<file path="config.mk">
export PLATFORM = ihp-sg13g2
export DESIGN_NAME = keypad_tx_ctrl
export DESIGN_NICKNAME = d
export VERILOG_FILES = /design/src/rtl/kb_pkg.sv /design/src/rtl/keypad_tx_ctrl_sync_debounce.sv /design/src/rtl/keypad_tx_ctrl.sv
export SDC_FILE = /design/constraint.sdc
export NUM_CORES = 1
export LEC_CHECK = 0
export BUFFER_PORTS_ARGS = -buffer_cell sg13g2_buf_2
export CORE_MARGIN = 20
export CORE_UTILIZATION = 55
export DETAILED_ROUTE_END_ITERATION = 10
export PLACE_DENSITY = 0.75
export SLEW_MARGIN = 30
export SYNTH_ARGS = -nofsm -noshare
export SYNTH_HDL_FRONTEND = slang
export SYNTH_SLANG_ARGS = --single-unit
export TNS_END_PERCENT = 20
</file>
<file path="constraint.sdc">
create_clock -name sysclk -period 1.8 [get_ports sysclk]
set_input_delay 0 -clock sysclk [delete_from_list [all_inputs] [get_ports sysclk]]
set_output_delay 0 -clock sysclk [all_outputs]
set_load 0.02 [all_outputs]
</file>
<file path="src/rtl/kb_pkg.sv">
// Shared definitions for the keypad character source.
//   DATA_W      : width of one character on the serializer interface
//   ASCII_*     : base characters used by the nibble encoder
//   CODE_U      : switch code that maps to 'U' in decimal mode
//   tx_state_e  : transmit handshake states
package kb_pkg;

  localparam int          DATA_W  = 8;
  localparam logic [7:0]  ASCII_0 = 8'h30;
  localparam logic [7:0]  ASCII_A = 8'h41;
  localparam logic [7:0]  ASCII_U = 8'h55;
  localparam logic [3:0]  CODE_U  = 4'hF;

  typedef enum logic [1:0] {
    IDLE,
    START,
    BUSY
  } tx_state_e;

endpackage

</file>
<file path="src/rtl/keypad_tx_ctrl_sync_debounce.sv">
// Button conditioner: 2-FF synchroniser, stability counter and edge pulses.
// The debounced level follows the synchronised input only after the input has
// disagreed with it for DEB_CYCLES consecutive cycles.
//   clk_i   : clock
//   rst_ni  : asynchronous active-low reset
//   btn_i   : raw asynchronous button
//   level_o : debounced level
//   rise_o  : one-cycle pulse in the first cycle level_o reads 1
//   fall_o  : one-cycle pulse in the first cycle level_o reads 0
module sync_debounce #(
  parameter int unsigned DEB_CYCLES = 100000
) (
  input  logic clk_i,
  input  logic rst_ni,
  input  logic btn_i,
  output logic level_o,
  output logic rise_o,
  output logic fall_o
);

  localparam int CW = $clog2(DEB_CYCLES + 1);

  logic          s1_q, s2_q;
  logic          level_q, level_d;
  logic          rise_q, fall_q;
  logic [CW-1:0] cnt_q, cnt_d;

  always_comb begin
    cnt_d   = '0;
    level_d = level_q;
    if (s2_q != level_q) begin
      if (cnt_q == CW'(DEB_CYCLES - 1)) level_d = s2_q;
      else                              cnt_d   = cnt_q + CW'(1);
    end
  end

  always_ff @(posedge clk_i or negedge rst_ni) begin
    if (!rst_ni) begin
      s1_q    <= 1'b0;
      s2_q    <= 1'b0;
      cnt_q   <= '0;
      level_q <= 1'b0;
      rise_q  <= 1'b0;
      fall_q  <= 1'b0;
    end else begin
      s1_q    <= btn_i;
      s2_q    <= s1_q;
      cnt_q   <= cnt_d;
      level_q <= level_d;
      rise_q  <= level_d & ~level_q;
      fall_q  <= ~level_d & level_q;
    end
  end

  assign level_o = level_q;
  assign rise_o  = rise_q;
  assign fall_o  = fall_q;

endmodule

</file>
<file path="src/rtl/keypad_tx_ctrl.sv">
// Keypad character source for the UART serializer.
// A debounced button press (plus optional auto-repeat) samples the switch
// nibble, encodes it to ASCII, queues it in a small FIFO and hands it to the
// serializer over a start/busy handshake with a bounded wait for the ack.
//   sysclk     : clock
//   rst_n      : asynchronous active-low reset
//   sw         : switch nibble, asynchronous
//   btn        : raw send button, asynchronous, active-high
//   tx_busy    : serializer busy / ack
//   data       : character presented to the serializer
//   start      : transmit request
//   fifo_level : FIFO occupancy, 0..FIFO_DEPTH
//   overflow   : pulse, valid character dropped on a full FIFO
//   invalid    : pulse, event carried an unmapped code
//   tx_timeout : pulse, start abandoned after START_HOLD cycles without ack
module keypad_tx_ctrl
  import kb_pkg::*;
#(
  parameter int unsigned DEB_CYCLES    = 100000,
  parameter int unsigned HEX_MODE      = 0,
  parameter int unsigned REPEAT_EN     = 0,
  parameter int unsigned REPEAT_DELAY  = 50000000,
  parameter int unsigned REPEAT_PERIOD = 10000000,
  parameter int unsigned FIFO_DEPTH    = 8,
  parameter int unsigned START_HOLD    = 5702
) (
  input  logic                          sysclk,
  input  logic                          rst_n,
  input  logic [3:0]                    sw,
  input  logic                          btn,
  input  logic                          tx_busy,
  output logic [DATA_W-1:0]             data,
  output logic                          start,
  output logic [$clog2(FIFO_DEPTH):0]   fifo_level,
  output logic                          overflow,
  output logic                          invalid,
  output logic                          tx_timeout
);

  localparam int AW      = $clog2(FIFO_DEPTH);
  localparam int LW      = AW + 1;
  localparam int HW      = $clog2(START_HOLD + 1);
  localparam int RPT_MAX = (REPEAT_DELAY > REPEAT_PERIOD) ? REPEAT_DELAY : REPEAT_PERIOD;
  localparam int RW      = $clog2(RPT_MAX + 1);

  // {valid, character}
  function automatic logic [DATA_W:0] encode(input logic [3:0] code);
    logic [DATA_W:0] r;
    r = '0;
    if (code <= 4'd9)       r = {1'b1, ASCII_0 + {4'h0, code}};
    else if (HEX_MODE != 0) r = {1'b1, ASCII_A + {4'h0, code} - 8'd10};
    else if (code == CODE_U) r = {1'b1, ASCII_U};
    return r;
  endfunction

  logic            deb_level, deb_rise, deb_fall;
  logic [3:0]      sw_s1_q, sw_s2_q;
  logic [RW-1:0]   rpt_cnt_q, rpt_cnt_d;
  logic            rpt_first_q, rpt_first_d;
  logic            rpt_evt;
  logic            ev_p0;
  logic [DATA_W:0] enc_p0;
  logic            vld_p1, invalid_q;
  logic [DATA_W-1:0] char_p1;
  logic [DATA_W-1:0] mem_q [FIFO_DEPTH];
  logic [AW-1:0]   wr_ptr_q, rd_ptr_q;
  logic [LW-1:0]   level_q, level_d;
  logic            fifo_full, fifo_empty, push_ok, pop, overflow_q;
  tx_state_e       state_q, state_d;
  logic [HW-1:0]   hold_q, hold_d;
  logic            start_q, start_d, tmo_q, tmo_d;
  logic [DATA_W-1:0] data_q, data_d;

  sync_debounce #(
    .DEB_CYCLES (DEB_CYCLES)
  ) u_btn (
    .clk_i   (sysclk),
    .rst_ni  (rst_n),
    .btn_i   (btn),
    .level_o (deb_level),
    .rise_o  (deb_rise),
    .fall_o  (deb_fall)
  );

  always_ff @(posedge sysclk or negedge rst_n) begin
    if (!rst_n) begin
      sw_s1_q <= '0;
      sw_s2_q <= '0;
    end else begin
      sw_s1_q <= sw;
      sw_s2_q <= sw_s1_q;
    end
  end

  // rpt_cnt_q holds the number of cycles since the last event while held.
  always_comb begin
    rpt_evt     = 1'b0;
    rpt_cnt_d   = rpt_cnt_q;
    rpt_first_d = rpt_first_q;
    if (REPEAT_EN != 0) begin
      if (deb_rise) begin
        rpt_cnt_d   = RW'(1);
        rpt_first_d = 1'b1;
      end else if (deb_fall) begin
        rpt_cnt_d   = '0;
        rpt_first_d = 1'b1;
      end else if (deb_level) begin
        if (rpt_cnt_q == (rpt_first_q ? RW'(REPEAT_DELAY) : RW'(REPEAT_PERIOD))) begin
          rpt_evt     = 1'b1;
          rpt_cnt_d   = RW'(1);
          rpt_first_d = 1'b0;
        end else begin
          rpt_cnt_d = rpt_cnt_q + RW'(1);
        end
      end
    end
  end

  always_ff @(posedge sysclk or negedge rst_n) begin
    if (!rst_n) begin
      rpt_cnt_q   <= '0;
      rpt_first_q <= 1'b1;
    end else begin
      rpt_cnt_q   <= rpt_cnt_d;
      rpt_first_q <= rpt_first_d;
    end
  end

  // ---- stage p0: event cycle, switch sampled and encoded ----
  assign ev_p0  = deb_rise | rpt_evt;
  assign enc_p0 = encode(sw_s2_q);

  always_ff @(posedge sysclk or negedge rst_n) begin
    if (!rst_n) begin
      vld_p1    <= 1'b0;
      invalid_q <= 1'b0;
    end else begin
      vld_p1    <= ev_p0 & enc_p0[DATA_W];
      invalid_q <= ev_p0 & ~enc_p0[DATA_W];
    end
  end

  always_ff @(posedge sysclk) begin
    char_p1 <= enc_p0[DATA_W-1:0];
  end

  // ---- stage p1: push into FIFO ----
  assign fifo_full  = (level_q == LW'(FIFO_DEPTH));
  assign fifo_empty = (level_q == '0);
  assign push_ok    = vld_p1 & ~fifo_full;

  always_comb begin
    case ({push_ok, pop})
      2'b10:   level_d = level_q + LW'(1);
      2'b01:   level_d = level_q - LW'(1);
      default: level_d = level_q;
    endcase
  end

  always_ff @(posedge sysclk) begin
    if (push_ok) mem_q[wr_ptr_q] <= char_p1;
  end

  always_ff @(posedge sysclk or negedge rst_n) begin
    if (!rst_n) begin
      wr_ptr_q   <= '0;
      rd_ptr_q   <= '0;
      level_q    <= '0;
      overflow_q <= 1'b0;
    end else begin
      if (push_ok) wr_ptr_q <= wr_ptr_q + AW'(1);
      if (pop)     rd_ptr_q <= rd_ptr_q + AW'(1);
      level_q    <= level_d;
      overflow_q <= vld_p1 & fifo_full;
    end
  end

  // ---- stage p2: pop and launch to serializer ----
  always_comb begin
    state_d = state_q;
    hold_d  = hold_q;
    start_d = start_q;
    data_d  = data_q;
    tmo_d   = 1'b0;
    pop     = 1'b0;
    case (state_q)
      IDLE: begin
        if (!fifo_empty && !tx_busy) begin
          pop     = 1'b1;
          data_d  = mem_q[rd_ptr_q];
          start_d = 1'b1;
          hold_d  = '0;
          state_d = START;
        end
      end
      START: begin
        if (tx_busy) begin
          start_d = 1'b0;
          state_d = BUSY;
        end else if (hold_q == HW'(START_HOLD - 1)) begin
          // No ack in time: the character is dropped, not retried.
          start_d = 1'b0;
          tmo_d   = 1'b1;
          state_d = IDLE;
        end else begin
          hold_d = hold_q + HW'(1);
        end
      end
      BUSY: begin
        if (!tx_busy) state_d = IDLE;
      end
      default: state_d = IDLE;
    endcase
  end

  always_ff @(posedge sysclk or negedge rst_n) begin
    if (!rst_n) begin
      state_q <= IDLE;
      hold_q  <= '0;
      start_q <= 1'b0;
      tmo_q   <= 1'b0;
      data_q  <= '0;
    end else begin
      state_q <= state_d;
      hold_q  <= hold_d;
      start_q <= start_d;
      tmo_q   <= tmo_d;
      data_q  <= data_d;
    end
  end

  assign data       = data_q;
  assign start      = start_q;
  assign fifo_level = level_q;
  assign overflow   = overflow_q;
  assign invalid    = invalid_q;
  assign tx_timeout = tmo_q;

endmodule

</file>
==> results.ini, run 1 <==
[route]
first_pass_iters=4
antenna_left=0
routedWlPerCell_um=25.3
vias=3850
drt_iter0_drc=190
via_per_inst=6.13
drc=0
wl_um=15900

[clocking]
cts_buffers=49
ctsRootBufferMaster=buf_8
ctsHtreeMaxLevel=5
clk_latency_ps=370
cts.repair.resized=0
cts_max_path_buffers=3
hold_buffers=7
path_clk_slew_ps=20
clkSinkCount=129
post-cts-setup-buffers=0
cts_tree=done

[logic_synthesis]
synth_seq_area_share_pct=57.7
yosys_warnings=1
syn-cell-area_um2=11000
ys_types=37
syn_avg_cell_area_um2=21.8
yosys.area.top_type=dfrbpq_1
synth_top_area_share_pct=57.7
synth_cells=503
yosys-top-cells-area=dfrbpq_1 58%, mux2_1 10%, mux4_1 4.9%
synth-seq-cells=129
ys.flop_type=dfrbpq_1

[worst_setup_path]
critPathKind=reg -> reg
r2r_slack_ps=450
startpoint_type=register
slowest_stage=o21ai_1
r2r_start=u_btn.cnt_q[0]
crit_fanout=6
reg2regPathDepth=4
worstPathArrival_ps=1570
cp-end-kind=register
slowest_delay_ps=430
crit_chain=and4_1 -> nand4_1 -> o21ai_1 -> nor2_2
required_ps=2020
worstReg2RegEnd=u_btn.cnt_q[10]

[sta]
max-slew-margin-rel_pct=80.3
finalMaxSlewViolations=0
worst_slew_pin_slew_ps=494
hold_viol=0
fmaxAchievable_mhz=741
clock_skew_ps=11.6
tns_ps=0
setup-violations-final=0
drv_fanout=1
period_needed_ps=1350
period_share_pct=74.9
rsz0062_at_grt=false

[placed_design]
hpwl_um=11100
port_buffers=22
dp_cells=571
gp_congestion=0.499

[run_status]
outcome=finished, violations left
failed_checks=fanout limit

[pwr]
intPower_mw=7.46
seq_power_share_pct=47.8
irDropWorstVdd_mv=4.12
leakage_nw=487
p_per_area_nw_per_um2=709
pwr-share-clk_pct=39.9
p_total_mw=9.19
p_sw_mw=1.74
p_comb_share_pct=12.3
sw_frac_of_total_pct=18.9

[finish]
fin_nets=637
drive_gt1_share_pct=14.6
finalNonFillerCells=628
syn2layout_area_growth_pct=18.5
antenna_cells=0

[flow_run]
cap_violations=0

[worst_hold_path]
worst_hold_path.endpoint=sw_s1_q[1]
hp-class=in -> reg
whs_path_depth=2
min_from=sw[1]

[die]
die-area_um2=32800
die_w_um=181
core_area_um2=19100
die_y_um=181
start_util_pct=57.2
row_count=36
nWellTaps=0
io_pins=24

[grt]
grt_use_total_pct=6.76
antenna_found_initial=0
grt_max_degree=17
grt_pass1_wl_um=26100
grt_pass1_vias=4100
grt-ovfl-total=0

per-stage QoR:
step	utilization, %	instance area [µm²]	setup slack (ps)	hold WS [ps]
after floorplan	-	11400	677	32.2
after global placement	59.3	11400	484	91.1
after detailed placement	59.3	11400	443	91.0
after CTS	67.8	13000	437	77.5
after global routing	67.8	13000	346	60.8
final	67.8	13000	451	97.0
worst max-delay path by stage:
stage | to | cells after the start | from
2_1_floorplan | mem_q[6][0] | 7 | fifo_level[1]
3_3_place_gp | mem_q[2][2] | 4 | fifo_level[3]
3_5_place_dp | mem_q[2][3] | 4 | fifo_level[0]
4_1_cts | u_btn.cnt_q[10] | 4 | u_btn.cnt_q[0]
5_1_grt | u_btn.cnt_q[16] | 4 | u_btn.cnt_q[0]
6_report | u_btn.cnt_q[10] | 4 | u_btn.cnt_q[0]
per-layer routing:
layer   routed length [µm]  GRT usage, %  up-vias
Metal2                8980          17.7     1733
Metal1                   -             -     2052
Metal3                6690          10.2       65
Metal4                 239             0        0
Metal5                   0             0        -
critical path: cells and delay by family (launching register included):
| kind | cells | cell delay [ps] |
|---|---|---|
| compound gates | 1 | 430 |
| simple gates | 3 | 550 |
| flops | 1 | 240 |
area by class of cell:
class	count	area [µm²]
Timing Repair Buffer	61	562
Inverter	17	96.2
Clock buffer	49	1500
Tie cell	64	464
Sequential cell	129	6320
Fill cell	819	6160
Multi-Input combinational cell	307	4020
Clock inverter	1	5.44
power by group through the flow:
stage          combinational [mW]  clock [mW]  sequential (mW)
3_3_place_gp                 1.10           0             4.41
6_report                     1.13        3.67             4.40
3_5_place_dp                 1.12           0             4.43
4_1_cts                      1.14        3.70             4.40
5_1_grt                      1.22        3.84             4.42
2_1_floorplan               0.915           0             4.38
sequential cells by signal, indices dropped and copies added, names as in the netlist, 2 cells and up:
name	cells
mem_q	56
u_btn.cnt_q	17
hold_q	13
char_p1	7
data	7
fifo_level	4
sw_s1_q	4
sw_s2_q	4
rd_ptr_q	3
wr_ptr_q	3
state_q	2
layout by cell type (no fill, tap or decap), drive strengths merged:
cell type	synthesis	layout
and4	3	3
inv	17	18
nand2b	10	10
or2	4	4
tielo	1	1
buf	48	103
xor2	9	9
nor2b	15	15
mux4	14	14
nor4	13	13
nand4	13	13
dfrbpq	129	129
tiehi	1	63
nor2	37	37
dlygate4sd3	0	7
a22oi	1	1
o21ai	18	18
nor3	8	8
a21oi	29	29
or4	2	2
nand3	17	17
xnor2	17	17
nand3b	2	2
mux2	62	62
or3	9	9
a21o	2	2
and2	5	5
nand2	17	17
cell families (layout without fill, tap and decap cells):
family                    count (synthesis)  count (layout)  share of synthesized area [%]
DFF                                     129             129                           57.7
xor gates and xnor gates                 26              26                           3.45
other                                     2              64                          0.133
buffers and inverters                    65             128                           5.43
muxes                                    76              76                           15.1
AOI/OAI and AO/OA                        50              50                           4.42
and+or+nand+nor                         155             155                           13.7
cell usage after synthesis, drive strengths merged (8+ instances only):
cell    count
dfrbpq    129
mux2       62
buf        48
nor2       37
a21oi      29
o21ai      18
inv        17
nand2      17
nand3      17
xnor2      17
nor2b      15
mux4       14
nand4      13
nor4       13
nand2b     10
or3         9
xor2        9
nor3        8
(Power assumes the default switching activity.)
==> inputs of run 2 (changes only) <==
--- a/config.mk
+++ b/config.mk
@@ -7,9 +7,9 @@
 export LEC_CHECK = 0
 export BUFFER_PORTS_ARGS = -buffer_cell sg13g2_buf_2
 export CORE_MARGIN = 20
-export CORE_UTILIZATION = 55
+export CORE_UTILIZATION = 54
 export DETAILED_ROUTE_END_ITERATION = 10
-export PLACE_DENSITY = 0.75
+export PLACE_DENSITY = 0.77
 export SLEW_MARGIN = 30
 export SYNTH_ARGS = -nofsm -noshare
 export SYNTH_HDL_FRONTEND = slang
==> constraint.sdc (replaced) <==
create_clock -name sysclk -period 1.2 [get_ports sysclk]
set_input_delay 0 -clock sysclk [delete_from_list [all_inputs] [get_ports sysclk]]
set_output_delay 0 -clock sysclk [all_outputs]
set_load 0.02 [all_outputs]
==> run 2 against run 1 <==
The run still ends with fanout limit unresolved. Die area is 1.4% higher. Fmax is 19% higher. Wire length is 2.7% higher. Sequential cell count stayed put. First-iteration DRC count is 24% lower. Combinational power is 66% higher. Design area is 2.1% higher. Sequential share of layout area is 0.97 points lower. Highest routed layer unchanged.
==> results.ini, run 2 (synthesis gave the netlist of run 1 again) <==
[sta]
clock_skew_ps=7.22  ; -4.38 ps
rsz0062_at_grt=false
hold_viol=0  ; unchanged
worst_slew_pin_slew_ps=422  ; -72.3 ps
fmaxAchievable_mhz=885  ; +19%
max-slew-margin-rel_pct=83.2  ; +2.9 points
setup-violations-final=0  ; unchanged
hold-worst-slack_ps=98.3  ; +1.29 ps
tns_ps=0  ; unchanged
drv_fanout=1  ; unchanged
period_share_pct=94.2  ; +19 points
finalMaxSlewViolations=0  ; unchanged
period_needed_ps=1130  ; -219 ps

[worst_setup_path]
crit_fanout=7  ; +1
critPathKind=reg -> reg
r2r_slack_ps=70  ; -380 ps
startpoint_type=register
cp-end-kind=register
required_ps=1440  ; -580 ps
worstPathArrival_ps=1380  ; -190 ps
reg2regPathDepth=4  ; unchanged

[route]
wl_um=16300  ; +2.7%
routedWlPerCell_um=25.0  ; -1.2%
antenna_left=0  ; unchanged
drc=0  ; unchanged
first_pass_iters=4  ; unchanged
vias=3977  ; +3.3%
drt_iter0_drc=144  ; -24%
via_per_inst=6.09  ; -0.66%

[die]
core_area_um2=19300  ; +1.0%
io_pins=24  ; unchanged
die_w_um=182  ; +0.72%
die-area_um2=33300  ; +1.4%
die_y_um=182  ; +0.72%
row_count=36  ; unchanged
start_util_pct=56.6  ; -0.58 points
nWellTaps=0  ; unchanged

[finish]
syn2layout_area_growth_pct=20.9
drive_gt1_share_pct=16.7  ; +2.0 points
final_cell_mix=128 x dfrbpq_1, 63 x tiehi, 62 x mux2_1
final_common_cell=dfrbpq_1
antenna_cells=0  ; unchanged
fin_nets=662  ; +3.9%
largest_reg_flops=56  ; unchanged
reg.largest.list=mem_q x56, u_btn.cnt_q x17, hold_q x13
regMostFlops=mem_q

[clocking]
ctsRootBufferMaster=buf_8
cts_tree=done
clk_latency_ps=370  ; about the same
cts_max_path_buffers=3  ; unchanged
ctsHtreeMaxLevel=5  ; unchanged
clkSinkCount=129  ; unchanged
cts_buffers=49  ; unchanged
path_clk_slew_ps=20  ; about the same

[placed_design]
gp_congestion=0.481  ; -3.6%
hpwl_um=11400  ; +2.3%
port_buffers=22  ; unchanged

[pwr]
leakage_nw=493  ; +1.2%
irDropWorstVdd_mv=10.3  ; +150%
p_per_area_nw_per_um2=1050  ; +48%

[grt]
grt_pass1_wl_um=26700  ; +2.2%
grt_use_total_pct=6.89  ; +0.13 points
grt_max_degree=17  ; unchanged
grt_pass1_vias=4158  ; +1.4%
grt-ovfl-total=0  ; unchanged
antenna_found_initial=0  ; unchanged

[flow_run]
cap_violations=0  ; unchanged

[worst_hold_path]
hp-class=in -> reg
whs_path_depth=2  ; unchanged

[run_status]
failed_checks=fanout limit
outcome=finished, violations left

## run 2: changes by cell type in the layout (fill, tap and decap cells not counted), sizes merged
cell  change
buf      +25
## run 2: critical path, cell delays in order, from the launching register on
cell and delay [ps]:
dfrbpq_1 170, nor2b_2 90, a21oi_2 130, nand3_1 390, mux2_1 220
## run 2: metal layers
metal   vias to the layer above  wire length [µm]  track usage [%]
Metal1                     2103                 -                -
Metal2                     1822              9000             17.9
Metal3                       52              7050             10.5
Metal4                        0               293                0
Metal5                        -                 0                0
## run 2: final timing paths
check                           endpoint           from
setup / recovery             mem_q[5][3]  fifo_level[3]
hold / removal                u_btn.s1_q            btn
setup reg to reg             mem_q[5][3]  fifo_level[3]
hold reg to reg               sw_s2_q[1]     sw_s1_q[1]
max in group asynchronous    rd_ptr_q[2]          rst_n
min in group asynchronous  fifo_level[1]          rst_n
## run 2: repair_timing
action	CTS	global route
setup endpoints to repair	0	25
setup buffers	0	2
resized for setup	0	5
hold buffers	7	0
hold endpoints to repair	12	0
## run 2: final cells by class
class,instances,area (µm²)
Clock buffer,49,1500
Clock inverter,1,5.44
Fill cell,784,6090
Inverter,17,96.2
Multi-Input combinational cell,307,4030
Sequential cell,129,6320
Tie cell,64,464
Timing Repair Buffer,86,826
## run 2: through the flow
stage	utilization [%]	cell area, µm²	power [mW]	instances	setup slack [ps]
floorplan	-	11400	7.95	565	77.5
finish	68.5	13200	13.9	653	69.6
CTS	68.2	13200	13.9	651	16.0
global route	68.5	13200	14.4	653	1.02
global placement	59.8	11600	8.35	593	71.8
detailed placement	59.8	11600	8.40	594	51.9
## run 2: power by group
part	internal (mW)	switching, mW	total (mW)
combinational	1.01	0.869	1.88
sequential	6.32	0.222	6.54
clock	3.95	1.56	5.51
==> inputs of run 3 (changes only) <==
--- a/config.mk
+++ b/config.mk
@@ -10,6 +10,7 @@
 export CORE_UTILIZATION = 54
 export DETAILED_ROUTE_END_ITERATION = 10
 export PLACE_DENSITY = 0.77
+export RECOVER_POWER = 50
 export SLEW_MARGIN = 30
 export SYNTH_ARGS = -nofsm -noshare
 export SYNTH_HDL_FRONTEND = slang
==> run 3 against run 2 <==
The run still ends with fanout limit unresolved. First-iteration DRC count grew 14%. Register-to-register slack is essentially flat. Clock skew shrank 1.3 ps. Wire length shrank 0.25%. Utilization shrank 0.12 points. Worst setup slack is essentially flat. Combinational power shrank 2%. Fmax is essentially flat. Critical path depth is the same. Critical path type unchanged.
==> results.ini, run 3 (synthesis gave the netlist of run 1 again) <==
[route]
drc=0  ; unchanged
vias=3970  ; -0.18%
drt_iter0_drc=164  ; +14%
routedWlPerCell_um=25.0  ; -0.25%
via_per_inst=6.08  ; -0.18%
wl_um=16300  ; -0.25%
first_pass_iters=4  ; unchanged
antenna_left=0  ; unchanged

[clocking]
ctsHtreeMaxLevel=5  ; unchanged
clkSinkCount=129  ; unchanged
cts_max_path_buffers=3  ; unchanged
cts_buffers=49  ; unchanged
path_clk_slew_ps=20  ; about the same
ctsRootBufferMaster=buf_8
clk_latency_ps=370  ; about the same
cts_tree=done

[worst_setup_path]
worstPathArrival_ps=1370  ; about the same
reg2regPathDepth=4  ; unchanged
cp-end-kind=register
r2r_slack_ps=70  ; about the same
crit_fanout=7  ; unchanged
required_ps=1440  ; about the same
startpoint_type=register
critPathKind=reg -> reg

[sta]
rsz0062_at_grt=false
worst_slew_pin_slew_ps=422  ; -0.0713 ps
setup-violations-final=0  ; unchanged
period_share_pct=94.2  ; about the same
drv_fanout=1  ; unchanged
finalMaxSlewViolations=0  ; unchanged
period_needed_ps=1130  ; -0.480 ps
clock_skew_ps=5.94  ; -1.28 ps
tns_ps=0  ; unchanged
hold_viol=0  ; unchanged
fmaxAchievable_mhz=885  ; about the same
max-slew-margin-rel_pct=83.2  ; about the same

[pwr]
sw_frac_of_total_pct=19.0  ; -0.024 points
p_sw_mw=2.64  ; -0.39%
p_total_mw=13.9  ; -0.27%
irDropWorstVdd_mv=10.3  ; about the same
leakage_nw=492  ; about the same
pwr-share-clk_pct=39.6  ; about the same
seq_power_share_pct=47.1  ; about the same
p_per_area_nw_per_um2=1050  ; about the same
p_comb_share_pct=13.3  ; -0.2 points
intPower_mw=11.2  ; -0.24%

[finish]
syn2layout_area_growth_pct=20.7
regMostFlops=mem_q
multiInputGateArea_um2=4030  ; unchanged
antenna_cells=0  ; unchanged
final_common_cell=dfrbpq_1
drive_gt1_share_pct=14.7  ; -2.0 points
regArea_um2=6320  ; unchanged
finalNonFillerCells=653  ; unchanged
final_cell_mix=128 x dfrbpq_1, 63 x tiehi, 62 x mux2_1
reg.largest.list=mem_q x56, u_btn.cnt_q x17, hold_q x13
fillCellCount=791  ; +0.89%
largest_reg_flops=56  ; unchanged
fin_nets=662  ; unchanged

[placed_design]
dp_cells=594  ; unchanged
hpwl_um=11400  ; unchanged
port_buffers=22  ; unchanged
gp_congestion=0.481  ; unchanged

[die]
start_util_pct=56.6  ; unchanged
io_pins=24  ; unchanged
die_y_um=182  ; unchanged
core_area_um2=19300  ; unchanged
die_w_um=182  ; unchanged
die-area_um2=33300  ; unchanged
nWellTaps=0  ; unchanged
row_count=36  ; unchanged

[worst_hold_path]
hp-class=in -> reg
whs_path_depth=2  ; unchanged

[grt]
grt_pass1_wl_um=26700  ; unchanged
grt_use_total_pct=6.89  ; unchanged
antenna_found_initial=0  ; unchanged
grt_max_degree=17  ; unchanged
grt-ovfl-total=0  ; unchanged
grt_pass1_vias=4158  ; unchanged

[run_status]
failed_checks=fanout limit
outcome=finished, violations left

[flow_run]
cap_violations=0  ; unchanged

## run 3: changes by cell type in the layout (fill, tap and decap cells not counted)
cell   before  now
buf_2      32   19
buf_1      41   54
## run 3: path summary, 6_finish.rpt
kind	start	to
max in group asynchronous	rst_n	rd_ptr_q[2]
hold reg to reg	sw_s1_q[1]	sw_s2_q[1]
setup / recovery	fifo_level[3]	mem_q[5][3]
min in group asynchronous	rst_n	fifo_level[1]
setup reg to reg	fifo_level[3]	mem_q[5][3]
hold / removal	btn	u_btn.s1_q
## run 3: repair_timing
action	4_1_cts	5_1_grt
gates resized for setup	0	5
setup buffers	0	2
setup endpoints to repair	0	25
hold buffers	7	0
hold endpoints to repair	12	0
## run 3: power by group through the flow
stage	combinational (mW)	sequential, mW	clock (mW)
finish	1.84	6.54	5.50
global route	1.98	6.58	5.76
CTS	1.85	6.54	5.55
detailed placement	1.82	6.58	0
global placement	1.79	6.56	0
floorplan	1.37	6.58	0
## run 3: metal layers
metal	wire length, µm	global-route usage (%)	part of all wire [%]	vias up
Metal1	-	-	-	2102
Metal2	9020	17.9	55	1812
Metal3	7010	10.5	43	56
Metal4	273	0	1.7	0
Metal5	0	0	0	-
## run 3: cell type report
type	instances	area share (%)
flip-flops and latches	129	47.8
multi-input cells	307	30.5
clock buffers	49	11.4
repair buffers	86	6.07
tie cells	64	3.51
inverters	17	0.727
clock inverters	1	0.0412
## run 3: critical path, cell delays in order (launching register included)
cell and delay (ps):
dfrbpq_1 170, nor2b_2 90, a21oi_2 130, nand3_1 390, mux2_1 220
## run 3: metrics by stage
step | area [µm²] | util, % | setup slack, ps | hold slack (ps)
3_3_place_gp | 11600 | 59.8 | 71.8 | 90.7
6_report | 13200 | 68.4 | 70.1 | 97.5
5_1_grt | 13200 | 68.4 | 1.02 | 80.1
2_1_floorplan | 11400 | - | 77.5 | 32.2
4_1_cts | 13200 | 68.2 | 16.0 | 75.3
3_5_place_dp | 11600 | 59.8 | 51.9 | 91.0
